[config.mk]
export PLATFORM = asap7
export DESIGN_NAME = nios_fprint_mutex_bank
export DESIGN_NICKNAME = d
export VERILOG_FILES = /design/src/rtl/nios_fprint_mutex_bank.sv
export SDC_FILE = /design/constraint.sdc
export NUM_CORES = 1
export LEC_CHECK = 0
export BUFFER_PORTS_ARGS = -buffer_cell BUFx3_ASAP7_75t_R
export CAP_MARGIN = 0
export CORE_MARGIN = 0.75
export CORE_UTILIZATION = 56
export CORNER = BC
export CTS_CLUSTER_DIAMETER = 20
export DETAILED_ROUTE_END_ITERATION = 12
export PLACE_DENSITY = 0.76
export SYNTH_ARGS = -nofsm -noshare
export SYNTH_HDL_FRONTEND = slang
export SYNTH_SLANG_ARGS = --single-unit
[constraint.sdc]
# times in ps, capacitances in fF
create_clock -name clk -period 260 [get_ports clk]
set_input_delay 13 -clock clk [delete_from_list [all_inputs] [get_ports clk]]
set_output_delay 13 -clock clk [all_outputs]
set_load 10 [all_outputs]
[src/rtl/nios_fprint_mutex_bank.sv]
// Bank of NUM_MUTEX hardware mutexes behind a single Avalon-MM slave.
// Each channel holds an owner/value pair, an optional lease timer that frees
// an unrenewed lock, a saturating contention counter and a maskable
// release interrupt. Register map per channel: 0 MUTEX, 1 RESET_FLAG,
// 2 STATUS (W1C), 3 CTRL.
module nios_fprint_mutex_bank #(
    parameter int unsigned NUM_MUTEX    = 4,
    parameter int unsigned LEASE_CYCLES = 0,
    parameter int unsigned LEASE_W      = 24,
    parameter int unsigned CNT_W        = 16
) (
    input  logic                                                   clk,
    input  logic                                                   reset,
    input  logic [((NUM_MUTEX > 1) ? $clog2(NUM_MUTEX) : 1) + 1:0] address,
    input  logic                                                   chipselect,
    input  logic                                                   read,
    input  logic                                                   write,
    input  logic [31:0]                                            data_from_cpu,
    output logic [31:0]                                            data_to_cpu,
    output logic                                                   irq
);

    localparam int unsigned CH_BITS = (NUM_MUTEX > 1) ? $clog2(NUM_MUTEX) : 1;

    logic [CH_BITS-1:0] ch_sel;
    logic [1:0]         reg_sel;
    logic               wr_en;
    logic               rd_en;

    logic [15:0]        owner_q      [NUM_MUTEX];
    logic [15:0]        owner_d      [NUM_MUTEX];
    logic [15:0]        value_q      [NUM_MUTEX];
    logic [15:0]        value_d      [NUM_MUTEX];
    logic [LEASE_W-1:0] lease_q      [NUM_MUTEX];
    logic [LEASE_W-1:0] lease_d      [NUM_MUTEX];
    logic [CNT_W-1:0]   cnt_q        [NUM_MUTEX];
    logic [CNT_W-1:0]   cnt_d        [NUM_MUTEX];
    logic               timed_out_q  [NUM_MUTEX];
    logic               timed_out_d  [NUM_MUTEX];
    logic               rel_pend_q   [NUM_MUTEX];
    logic               rel_pend_d   [NUM_MUTEX];
    logic               irq_en_q     [NUM_MUTEX];
    logic               irq_en_d     [NUM_MUTEX];
    logic               reset_flag_q [NUM_MUTEX];
    logic               reset_flag_d [NUM_MUTEX];

    logic [31:0]        data_q;
    logic [31:0]        rdata_d;
    logic               irq_q;
    logic               irq_d;

    assign ch_sel      = address[CH_BITS+1:2];
    assign reg_sel     = address[1:0];
    assign wr_en       = chipselect & write;
    assign rd_en       = chipselect & read;
    assign data_to_cpu = data_q;
    assign irq         = irq_q;

    // Per-channel next state: lock arbitration, lease expiry, flags and counters.
    // Clears are applied before sets so that a same-cycle set always wins.
    always_comb begin
        irq_d = 1'b0;
        for (int unsigned i = 0; i < NUM_MUTEX; i++) begin
            logic hit;
            logic held;
            logic mutex_wr;
            logic accept;
            logic reject;
            logic expire;

            owner_d[i]      = owner_q[i];
            value_d[i]      = value_q[i];
            lease_d[i]      = lease_q[i];
            cnt_d[i]        = cnt_q[i];
            timed_out_d[i]  = timed_out_q[i];
            rel_pend_d[i]   = rel_pend_q[i];
            irq_en_d[i]     = irq_en_q[i];
            reset_flag_d[i] = reset_flag_q[i];

            hit      = wr_en && (ch_sel == CH_BITS'(i));
            held     = (value_q[i] != 16'h0);
            mutex_wr = hit && (reg_sel == 2'd0);
            accept   = mutex_wr && (!held || (owner_q[i] == data_from_cpu[31:16]));
            reject   = mutex_wr && !accept;
            expire   = (LEASE_CYCLES != 0) && held && !accept &&
                       (lease_q[i] == LEASE_W'(LEASE_CYCLES - 1));

            if (accept) begin
                owner_d[i] = data_from_cpu[31:16];
                value_d[i] = data_from_cpu[15:0];
            end else if (expire) begin
                owner_d[i] = '0;
                value_d[i] = '0;
            end

            if (LEASE_CYCLES == 0 || accept || !held || expire)
                lease_d[i] = '0;
            else
                lease_d[i] = lease_q[i] + 1'b1;

            if (hit && reg_sel == 2'd1)
                reset_flag_d[i] = 1'b0;

            if (hit && reg_sel == 2'd2) begin
                if (data_from_cpu[1]) timed_out_d[i] = 1'b0;
                if (data_from_cpu[2]) rel_pend_d[i]  = 1'b0;
                if (data_from_cpu[3]) cnt_d[i]       = '0;
            end

            if (hit && reg_sel == 2'd3)
                irq_en_d[i] = data_from_cpu[0];

            if (expire)
                timed_out_d[i] = 1'b1;
            if (held && ((accept && data_from_cpu[15:0] == 16'h0) || expire))
                rel_pend_d[i] = 1'b1;
            if (reject && cnt_d[i] != '1)
                cnt_d[i] = cnt_d[i] + 1'b1;

            irq_d = irq_d | (rel_pend_q[i] & irq_en_q[i]);
        end
    end

    // Read mux over pre-edge state; channels beyond NUM_MUTEX read as zero.
    always_comb begin
        rdata_d = '0;
        for (int unsigned i = 0; i < NUM_MUTEX; i++) begin
            if (ch_sel == CH_BITS'(i)) begin
                case (reg_sel)
                    2'd0:    rdata_d = {owner_q[i], value_q[i]};
                    2'd1:    rdata_d = {31'b0, reset_flag_q[i]};
                    2'd2:    rdata_d = {16'(cnt_q[i]), 13'b0, rel_pend_q[i],
                                        timed_out_q[i], (value_q[i] != 16'h0)};
                    default: rdata_d = {31'b0, irq_en_q[i]};
                endcase
            end
        end
    end

    // State registers, read data and interrupt output.
    always_ff @(posedge clk) begin
        if (reset) begin
            data_q <= '0;
            irq_q  <= 1'b0;
            for (int unsigned i = 0; i < NUM_MUTEX; i++) begin
                owner_q[i]      <= '0;
                value_q[i]      <= '0;
                lease_q[i]      <= '0;
                cnt_q[i]        <= '0;
                timed_out_q[i]  <= 1'b0;
                rel_pend_q[i]   <= 1'b0;
                irq_en_q[i]     <= 1'b0;
                reset_flag_q[i] <= 1'b1;
            end
        end else begin
            if (rd_en)
                data_q <= rdata_d;
            irq_q <= irq_d;
            for (int unsigned i = 0; i < NUM_MUTEX; i++) begin
                owner_q[i]      <= owner_d[i];
                value_q[i]      <= value_d[i];
                lease_q[i]      <= lease_d[i];
                cnt_q[i]        <= cnt_d[i];
                timed_out_q[i]  <= timed_out_d[i];
                rel_pend_q[i]   <= rel_pend_d[i];
                irq_en_q[i]     <= irq_en_d[i];
                reset_flag_q[i] <= reset_flag_d[i];
            end
        end
    end

endmodule

# Word level (Yosys, flattened, before mapping)
# Memories as Yosys holds them, arrays and structs flattened.
# Cells that the tools add are included.
# Widths: inputs -> output; s select.
[word_totals]
output_inout_bits = 33
rom_bits = 0
input_bits = 41
ramBits = 208
n_memories = 7
latch_bits = 0
reg_bits = 33
[memory_table]
columns = ["name", "depth", "width", "read_ports", "rd_clocked_by_memory_dff", "write_ports", "line", "text"]
rows = [
  ["cnt_q", 4, 16, 4, 0, 4, "36", "logic [CNT_W-1:0] cnt_q [NUM_MUTEX];"],
  ["owner_q", 4, 16, 4, 0, 4, "30", "logic [15:0] owner_q [NUM_MUTEX];"],
  ["value_q", 4, 16, 4, 0, 4, "32", "logic [15:0] value_q [NUM_MUTEX];"],
  ["irq_en_q", 4, 1, 4, 0, 4, "42", "logic irq_en_q [NUM_MUTEX];"],
  ["rel_pend_q", 4, 1, 4, 0, 4, "40", "logic rel_pend_q [NUM_MUTEX];"],
  ["reset_flag_q", 4, 1, 4, 0, 4, "44", "logic reset_flag_q [NUM_MUTEX];"],
  ["1 more memories", "n/a", "n/a", "n/a", "n/a", "n/a", "n/a", ""],
]
[classes]
multipliers = 0
n_lt_le_gt_ge = 0
add_sub_neg = 4
reduce_logical = 59
n_mux = 87
n_eq_ne = 14
n_shift = 0
div_mod_pow = 0
bitwise = 37
[ops]
columns = ["cell", "count"]
rows = [
  ["$mux 16", 32],
  ["$pmux 32 s3", 4],
  ["$mux 32", 4],
  ["$add 16x1->16 const B", 4],
  ["$eq 16x16->1", 4],
  ["$ne 16x16->1 const B", 4],
  ["$reduce_bool 16->1", 4],
  ["$mux 1", 47],
  ["$logic_and 1x1->1", 40],
  ["$or 1x1->1", 31],
  ["$logic_not 16->1", 1],
  ["$eq 2x2->1 const B", 4],
  ["$logic_not 1->1", 8],
  ["$and 1x1->1", 6],
  ["$eq 2x1->1 const B", 2],
  ["$logic_not 2->1", 2],
  ["$logic_or 1x1->1", 4],
]

# Depth between registers and ports, before layout
# Gate-level depths: netlist (run 1).
# An unclocked memory read counts as a cell.
[logic_depth]
word_depth = 10
depth_mapped = 11

# Least setup slack after synthesis (run 1)
# Ideal clock, no wire load.
[synth_timing]
path_kind = "register to register"
from = "memory cnt_q[0][0]"
to = "memory cnt_q[0][2]"
required_ps = 245.0
synth_period_minus_slack_ps = 252.7
path_buffers = 1
path_stages_with_launch = 9
slack_ps = 7.3
setup_ps = 15.0
arrival_time_ps = 237.8
cell_sequence = "DFFHQNx1 OR4x1 OR3x2 OR4x1 OR4x2 BUFx6f AND3x2 XNOR2x1 AND2x4"
[synth_lines]
columns = ["item", "line"]
rows = [
  ["start, declared", "36"],
]

==> out/results.ini, run 1 <==
[worst_setup_path]
worstPathRequired_ps = 335
path_class = reg2reg
cp-start-kind = flop
slowest_delay_ps = 46
slowest_stage = DFFHQNx1
crit_fanout = 32
critPathCaptureType = flop
crit_path_cell_trace = XOR2x2 -> AND4x1 -> AND5x1 -> AOI21x1 -> OR3x2 -> BUFx6f -> OA211x2 -> BUFx2
worstPathArrival_ps = 331

[cells_and_area]
layout-drive-gt1-share_pct = 49.6
area_growth_pct = 17.3
final_cell_mix = DFFHQNx1 (237), BUFx3 (180), OA211x2 (175), BUFx2 (172), NAND2x1 (162)
final_area_um2 = 218
mostFrequentLayoutCell = DFFHQNx1
num_antenna_cells = 0
final_util_pct = 66.3
nets = 1680

[sta]
maxSlewViolCount = 0
fin_crit_sh_pct = 98.3
rsz0062_at_grt = false
setup_violations = 0
finalHoldViolations = 0
fin_ws_ps = 4.38
fmax_mhz = 3910
min_period_ps = 256
slew_headroom_pct = 67.2
setup_tns_ps = 0
fin_skew_ps = 8.37
worstMarginPinSlew_ps = 105

[synth]
ys_warn_count = 1
netlist.area_leader.share_pct = 37.1
ys_top_cells_by_area = DFFHQNx1 (37%), OA211x2 (11%), NAND2x1 (7.7%)
yosysSeqAreaShare_pct = 37.1
syn_nets = 1397
synth_cell_types = 44
synth_top_area_cell = DFFHQNx1
synthCells = 1356
synth_area_um2 = 186
syn_area_per_cell_um2 = 0.137
synth_seq_cells = 237

[power]
power.leakage_nw = 151
p_per_area_nw_per_um2 = 13700
ir_drop_mv = 5.19

[cts]
cts_tree = done
clock_latency_ps = 80
cts-root-buf = BUFx4
clockBufferDepth = 3
cts_made_buffers = 28
path_clk_slew_ps = 13
cts_sinks = 237
h-tree-depth = 1

[place]
dp_hpwl_um = 3360
postPlaceCellArea_um2 = 199
io_buffers = 73
dp_slack_ps = 4.03
place_congestion = 0.603

[floorplan]
start_util_pct = 56.5
core_um2 = 329
io_pins = 74
die_area_um2 = 389
num_rows = 67
die_x_um = 19.7
die_y_um = 19.7

[routing]
maxUsedRoutingLayer = M5
antenna_left = 0
vias_per_cell = 8.43
drt-total-wl_um = 4940
wl_m2_um = 1790
remaining_drc_errors = 0
m4WireLength_um = 840
wire_per_inst_um = 2.76
num_vias = 15103
route.m3.wl_um = 2220
drt_iter0_drc = 454
drt_first_pass_iters = 4

[global_route]
grt-ovfl-total = 0
grt_max_degree = 77
grt_pass1_vias = 12862
grt_pass1_wl_um = 7260
grt_usage_pct = 15.0

[run]
max_cap_violations = 0

[min_path]
hold_path.class = in2reg

[outcome]
status = finished clean

through the flow:
stage | hold WS [ps] | cells | power [mW]
after floorplan | 24.1 | 1356 | 1.72
after global placement | 37.2 | 1574 | 1.79
after detailed placement | 36.3 | 1574 | 1.80
after global routing | 0.0562 | 1792 | 3.03
final | 2.90 | 1792 | 2.99
after CTS | 0.0372 | 1784 | 2.97
layout make-up:
class	instances	area (um^2)
clock buffer	47	6.87
sequential	237	69.1
multi-input combinational	933	105
tap	134	3.91
inverter	79	3.50
fill	1595	111
timing repair buffer	360	29.9
clock inverter	2	0.423
state kept, by name, summed over array words and instances (netlist names):
name          flops
irq_en_q          4
irq               1
data_to_cpu      32
reset_flag_q      4
cnt_q            64
value_q          64
rel_pend_q        4
owner_q          64
critical path: cells and delay by family (launching register included):
kind                      cells  cell delay [ps]
AOI/OAI and AO/OA             2               45
xor gates and xnor gates      1               29
buffers and inverters         2               38
DFF                           1               46
and+or+nand+nor               3               81
timing repair:
item                       CTS  global route
setup buffers                0             3
hold buffers               161             5
resized for setup            0             3
setup endpoints to repair    0            17
hold endpoints to repair   194             7
where the power goes:
group | switching [mW] | leakage [nW] | total (mW) | internal (mW)
clock network | 0.520 | 5.87 | 1.17 | 0.652
registers | 0.0174 | 38.9 | 1.42 | 1.41
logic | 0.211 | 107 | 0.390 | 0.179
total | 0.748 | 151 | 2.99 | 2.24
cell usage after synthesis (all sizes together):
cell,n
NOR3,8
BUF,107
NAND3,2
AOI22,1
NAND2,164
AO221,7
AND5,16
OA211,175
AOI221,3
AOI21,14
OR2,27
AND2,46
OR4,34
INV,79
OA21,17
AO21,45
AO32,8
XNOR2,35
OR5,12
OAI21,14
AND4,27
AOI211,12
OAI22,29
OR3,53
OA22,32
XOR2,53
NOR2,41
DFFHQN,237
AND3,42
OA33,2
OA222,14
cell families after synthesis:
kind of cell | synth area share [%]
flops | 37.1
compound gates | 24.6
xor+xnor | 7.66
simple gates | 23.8
buf+inv | 6.78
final timing paths:
kind	start	to	slack [ps]	cells after the start
max	owner_q[2][2]	value_q[2][2]	4	8
min	data_from_cpu[28]	owner_q[2][12]	3	5
max reg2reg	owner_q[2][2]	value_q[2][2]	4	8
min reg2reg	data_to_cpu[30]	data_to_cpu[30]	41	1
layer usage:
layer / vias to the layer above / track usage (%)
M1: 5466 / -
M2: 8150 / 39.1
M3: 1359 / 27.2
M4: 128 / 4.86
M5: 0 / 2.18
M6: 0 / 0
M7: - / 0
(Power assumes the default switching activity.)
==> inputs of run 2 (changes only) <==
ABC_AREA = 1   (was default)
CORE_UTILIZATION = 57   (was 56)
PLACE_DENSITY = 0.77   (was 0.76)
==> run 2 against run 1 <==
Effect of this change:
- combinational power up 23%
- via count grew 22%
- critical path depth rose by 3
- register-to-register slack hardly changed
- global-route usage up 0.37 points
- critical endpoint is now value_q[2][7]
==> out/results.ini, run 2 <==
[global_route]
grt_pass1_wl_um = 9220
grt-ovfl-total = 0
grt_pass1_vias = 16740
grt_usage_pct = 15.3
grt_max_degree = 99

[sta]
hold_slack_ps = 4.41
finalHoldViolations = 0
setup_tns_ps = 0
slew_headroom_pct = 46.2
min_period_ps = 255
fin_crit_sh_pct = 97.9
maxSlewViolCount = 0
setup_violations = 0
worstMarginPinSlew_ps = 172
fmax_mhz = 3930
rsz0062_at_grt = false
fin_skew_ps = 7.27

[synth]
synth_area_um2 = 235
synth_cell_types = 39
synth_seq_cells = 237
async_flop_share_pct = 0
synthFlopType = DFFHQNx1
synth_common_cells = NOR2x1 (256), INVx1 (249), DFFHQNx1 (237), NAND2x1 (218), OA21x2 (172)
ys_top_cells_by_area = DFFHQNx1 (29%), NOR2x1 (9.5%), NAND2x1 (8.1%)
yosysSeqAreaShare_pct = 29.4
synthCells = 1953
syn_nets = 1994
syn_area_per_cell_um2 = 0.120
ys_warn_count = 1
netlist.area_leader.share_pct = 29.4
synth.most_common_cell = NOR2x1
synth_top_area_cell = DFFHQNx1

[power]
power.leakage_nw = 172
ir_drop_mv = 5.69
p_per_area_nw_per_um2 = 11600
power_mw = 3.07

[floorplan]
start_util_pct = 58.0
num_rows = 74
die_x_um = 21.8
core_um2 = 405
die_area_um2 = 475
io_pins = 74
die_y_um = 21.8

[routing]
vias_per_cell = 7.79
route.m3.wl_um = 3260
drt_first_pass_iters = 4
num_vias = 18475
antenna_left = 0
drt-total-wl_um = 6200
m4WireLength_um = 705
wl_m2_um = 2050
remaining_drc_errors = 0
wire_per_inst_um = 2.62
drt_iter0_drc = 429

[cells_and_area]
reg_top3 = cnt_q: 64 flops, owner_q: 64 flops, value_q: 64 flops
nets = 2246
final_util_pct = 65.7
num_antenna_cells = 0
area_growth_pct = 13.2
mostFrequentLayoutCell = NOR2x1
final_cell_mix = NOR2x1 (255), INVx1 (248), DFFHQNx1 (235), NAND2x1 (218), OA21x2 (172)
layout-drive-gt1-share_pct = 33.1

[cts]
cts_made_buffers = 29
clockBufferDepth = 3
path_clk_slew_ps = 12
clock_latency_ps = 78
cts-root-buf = BUFx4
cts_sinks = 237
h-tree-depth = 1
cts_tree = done

[worst_setup_path]
cp-start-kind = flop
startpoint = owner_q[2][0]
worstPathArrival_ps = 322
critPathCaptureType = flop
worstPathRequired_ps = 327
crit_fanout = 16
path_class = reg2reg
timing.rr.start = owner_q[2][0]

[min_path]
hold_path.class = in2reg
min_from = reset

[run]
max_cap_violations = 0

[place]
place_congestion = 0.641
io_buffers = 73
dp_hpwl_um = 4490

[outcome]
status = finished clean

==> run 2: cell count changes after synthesis, sizes merged, moves of 45 or more <==
cell   change
NOR2     +222
INV      +173
OA211    -156
OA21     +155
AOI21    +145
NAND2     +59
OAI21     +56
OR3       -52
AO21      +45
==> run 2: kinds of logic after synthesis <==
kind of cell | synth area share (%)
xor gates and xnor gates | 5.81
buffers and inverters | 8.45
and+or+nand+nor | 28.2
DFF | 29.4
AOI/OAI and AO/OA | 28.1
==> run 2: repair_timing <==
action,CTS,global route
hold endpoints to repair,166,21
gates resized for setup,0,7
endpoints found under the setup margin,0,3
setup buffers,0,0
hold buffers,155,3
==> run 2: power by group <==
group / switching [mW] / total, mW / internal [mW]
sequential: 0.0178 / 1.42 / 1.41
combinational: 0.273 / 0.481 / 0.208
clock: 0.518 / 1.17 / 0.648
==> run 2: cell type report <==
| class | instances | area (um^2) |
|---|---|---|
| clock buffers | 48 | 6.87 |
| clock inverters | 1 | 0.117 |
| fillers | 2113 | 139 |
| inverters | 252 | 11.1 |
| multi-input cells | 1353 | 146 |
| flip-flops and latches | 237 | 69.1 |
| well taps | 148 | 4.32 |
| repair buffers | 332 | 28.2 |
==> run 2: path summary, 6_finish.rpt <==
| check | endpoint | slack (ps) | depth (start not counted) |
|---|---|---|---|
| min | cnt_q[0][1] | 4 | 6 |
| max | value_q[2][7] | 5 | 11 |
| min reg2reg | reset_flag_q[0] | 36 | 1 |
| max reg2reg | value_q[2][7] | 5 | 11 |
==> run 2: routing by layer <==
metal	vias up	part of all wire [%]	global-route usage (%)
M5	0	3.0	2.85
M6	0	0	0
M1	6941	-	-
M4	160	11	3.02
M2	10033	33	33.4
M7	-	0	0
M3	1341	53	34.5
==> run 2: stage by stage <==
step | std cells | area (um^2) | worst slack [ps]
floorplan | 1953 | 235 | 7.58
global placement | 2163 | 247 | 1.94
detailed placement | 2163 | 247 | -2.10
CTS | 2367 | 265 | 4.66
global route | 2371 | 266 | 1.59
finish | 2371 | 266 | 5.37
==> run 2: critical path, stage by stage, from the launching register on <==
cell and delay (ps):
DFFHQNx1 51, XNOR2x2 27, NOR2x1 9, NAND2x1 11
NOR2x1 10, AOI21x1 19, NOR2x1 17, INVx1 15
BUFx3 26, OA21x2 23, BUFx2 13, OA21x2 15
==> inputs of run 3 (changes only) <==
--- a/config.mk
+++ b/config.mk
@@ -15,3 +15,3 @@
 export DETAILED_ROUTE_END_ITERATION = 12
-export PLACE_DENSITY = 0.77
+export PLACE_DENSITY = 0.82
 export SYNTH_ARGS = -nofsm -noshare
--- a/constraint.sdc
+++ b/constraint.sdc
@@ -4,2 +4,2 @@
 set_output_delay 13 -clock clk [all_outputs]
-set_load 10 [all_outputs]
+set_load 2 [all_outputs]
==> run 3 against run 2 <==
Effect of this change:
- non-clock buffer count increased by 31
- fmax decreased by 0.18%
- sequential share of layout area decreased by 0.26 points
- wire length increased by 1.7%
- highest routed layer is now M6
==> out/results.ini, run 3 (synthesis gave the netlist of run 2 again) <==
[outcome]
status = finished clean

[place]
dp.cells = 2166
dp_slack_ps = -1.05
dp_hpwl_um = 4550
io_buffers = 73
place_congestion = 0.633

[routing]
num_vias = 18744
drt-total-wl_um = 6310
remaining_drc_errors = 0
drt_first_pass_iters = 6
route.m3.wl_um = 3210
antenna_left = 0
m4WireLength_um = 830
wire_per_inst_um = 2.62
drt_iter0_drc = 393
vias_per_cell = 7.80
wl_m2_um = 2000

[cts]
cts_sinks = 237
path_clk_slew_ps = 13
clockBufferDepth = 3
cts_made_buffers = 28
cts-root-buf = BUFx4
clock_latency_ps = 81
h-tree-depth = 1
cts_tree = done

[sta]
maxSlewViolCount = 0
worstMarginPinSlew_ps = 238
setup_violations = 0
fin_crit_sh_pct = 98.1
fin_ws_ps = 4.92
fmax_mhz = 3920
slew_headroom_pct = 25.5
rsz0062_at_grt = false
finalHoldViolations = 0
min_period_ps = 255
fin_skew_ps = 7.97
hold_slack_ps = 2.81
setup_tns_ps = 0

[min_path]
hold_path.class = in2reg

[power]
power.leakage_nw = 175
ir_drop_mv = 5.73
p_per_area_nw_per_um2 = 11700

[floorplan]
num_rows = 74
die_x_um = 21.8
die_area_um2 = 475
io_pins = 74
die_y_um = 21.8
core_um2 = 405
start_util_pct = 58.0

[cells_and_area]
nets = 2276
mostFrequentLayoutCell = NOR2x1
multiInputGateArea_um2 = 146
num_antenna_cells = 0
layout-drive-gt1-share_pct = 34.0
register_area_um2 = 69.1
final_cell_mix = NOR2x1 (256), INVx1 (248), DFFHQNx1 (235), NAND2x1 (218), BUFx2 (182)
fin_cells = 2403
area_growth_pct = 14.3
fill_cells = 1968
final_util_pct = 66.3
reg_top3 = cnt_q: 64 flops, owner_q: 64 flops, value_q: 64 flops

[worst_setup_path]
worstPathRequired_ps = 328
slowest_stage = DFFHQNx1
cp_num_buf_inv = 2
cp_top_family = compound AO/OA/AOI/OAI gates
cp-start-kind = flop
crit_fanout = 32
worstPathArrival_ps = 323
path_class = reg2reg
critPathCaptureType = flop
slowest_delay_ps = 49
cpMostUsedCell = NOR2x1
crit_path_cell_trace = XNOR2x2 -> NOR2x1 -> NAND2x1 -> NOR2x1 -> AOI21x1 -> NOR2x1 -> BUFx3 -> OA21x2 -> OA21x2 -> BUFx2

[global_route]
grt_max_degree = 87
grt_pass1_vias = 17065
grt_pass1_wl_um = 9430
grt-ovfl-total = 0
grt_usage_pct = 15.6

[run]
max_cap_violations = 0

[run 3: cell count changes in the layout (fill, tap and decap cells not counted), sizes merged]
| cell | before | now |
|---|---|---|
| BUF | 380 | 413 |
| INV | 253 | 252 |
[run 3: routing by layer]
metal / vias to the layer above / track usage [%] / share of wire, %
M1: 7003 / - / -
M2: 9990 / 33.9 / 32
M3: 1525 / 34.2 / 51
M4: 217 / 3.61 / 13
M5: 9 / 3.79 / 4.0
M6: 0 / 0 / 0.14
M7: - / 0 / 0
[run 3: worst min-delay path: cells and delay by family]
kind | cells | cell delay, ps
AND/OR/NAND/NOR | 3 | 38
buffers and inverters | 2 | 24
AO/OA/AOI/OAI | 1 | 16
[run 3: metrics by stage]
step	cell area, um^2	power [mW]
3_5_place_dp	247	1.86
3_3_place_gp	247	1.85
5_1_grt	268	3.18
6_report	268	3.14
4_1_cts	267	3.11
2_1_floorplan	235	1.77
[run 3: path summary, 6_finish.rpt]
path                         from         endpoint  slack [ps]  cells after the start
setup reg to reg    owner_q[1][2]    owner_q[1][4]           5                     10
hold reg to reg   reset_flag_q[0]  reset_flag_q[0]          36                      1
setup / recovery    owner_q[1][2]    owner_q[1][4]           5                     10
hold / removal         chipselect  reset_flag_q[2]           3                      6
[run 3: power breakdown]
group | total (mW) | switching [mW] | leakage (nW) | internal [mW]
clock network | 1.26 | 0.530 | 6.44 | 0.727
registers | 1.42 | 0.0174 | 38.9 | 1.40
logic | 0.457 | 0.243 | 130 | 0.214
[run 3: area by class of cell]
class | instances | share of cell area, %
multi-input cells | 1353 | 54.3
flip-flops and latches | 237 | 25.8
repair buffers | 363 | 11.3
inverters | 252 | 4.14
clock buffers | 50 | 2.84
well taps | 148 | 1.61
[run 3: timing repair]
item / 4_1_cts / 5_1_grt
endpoints found under the setup margin: 0 / 1
endpoints found under the hold margin: 181 / 11
setup buffers: 0 / 12
gates resized for setup: 0 / 2
hold buffers: 170 / 5
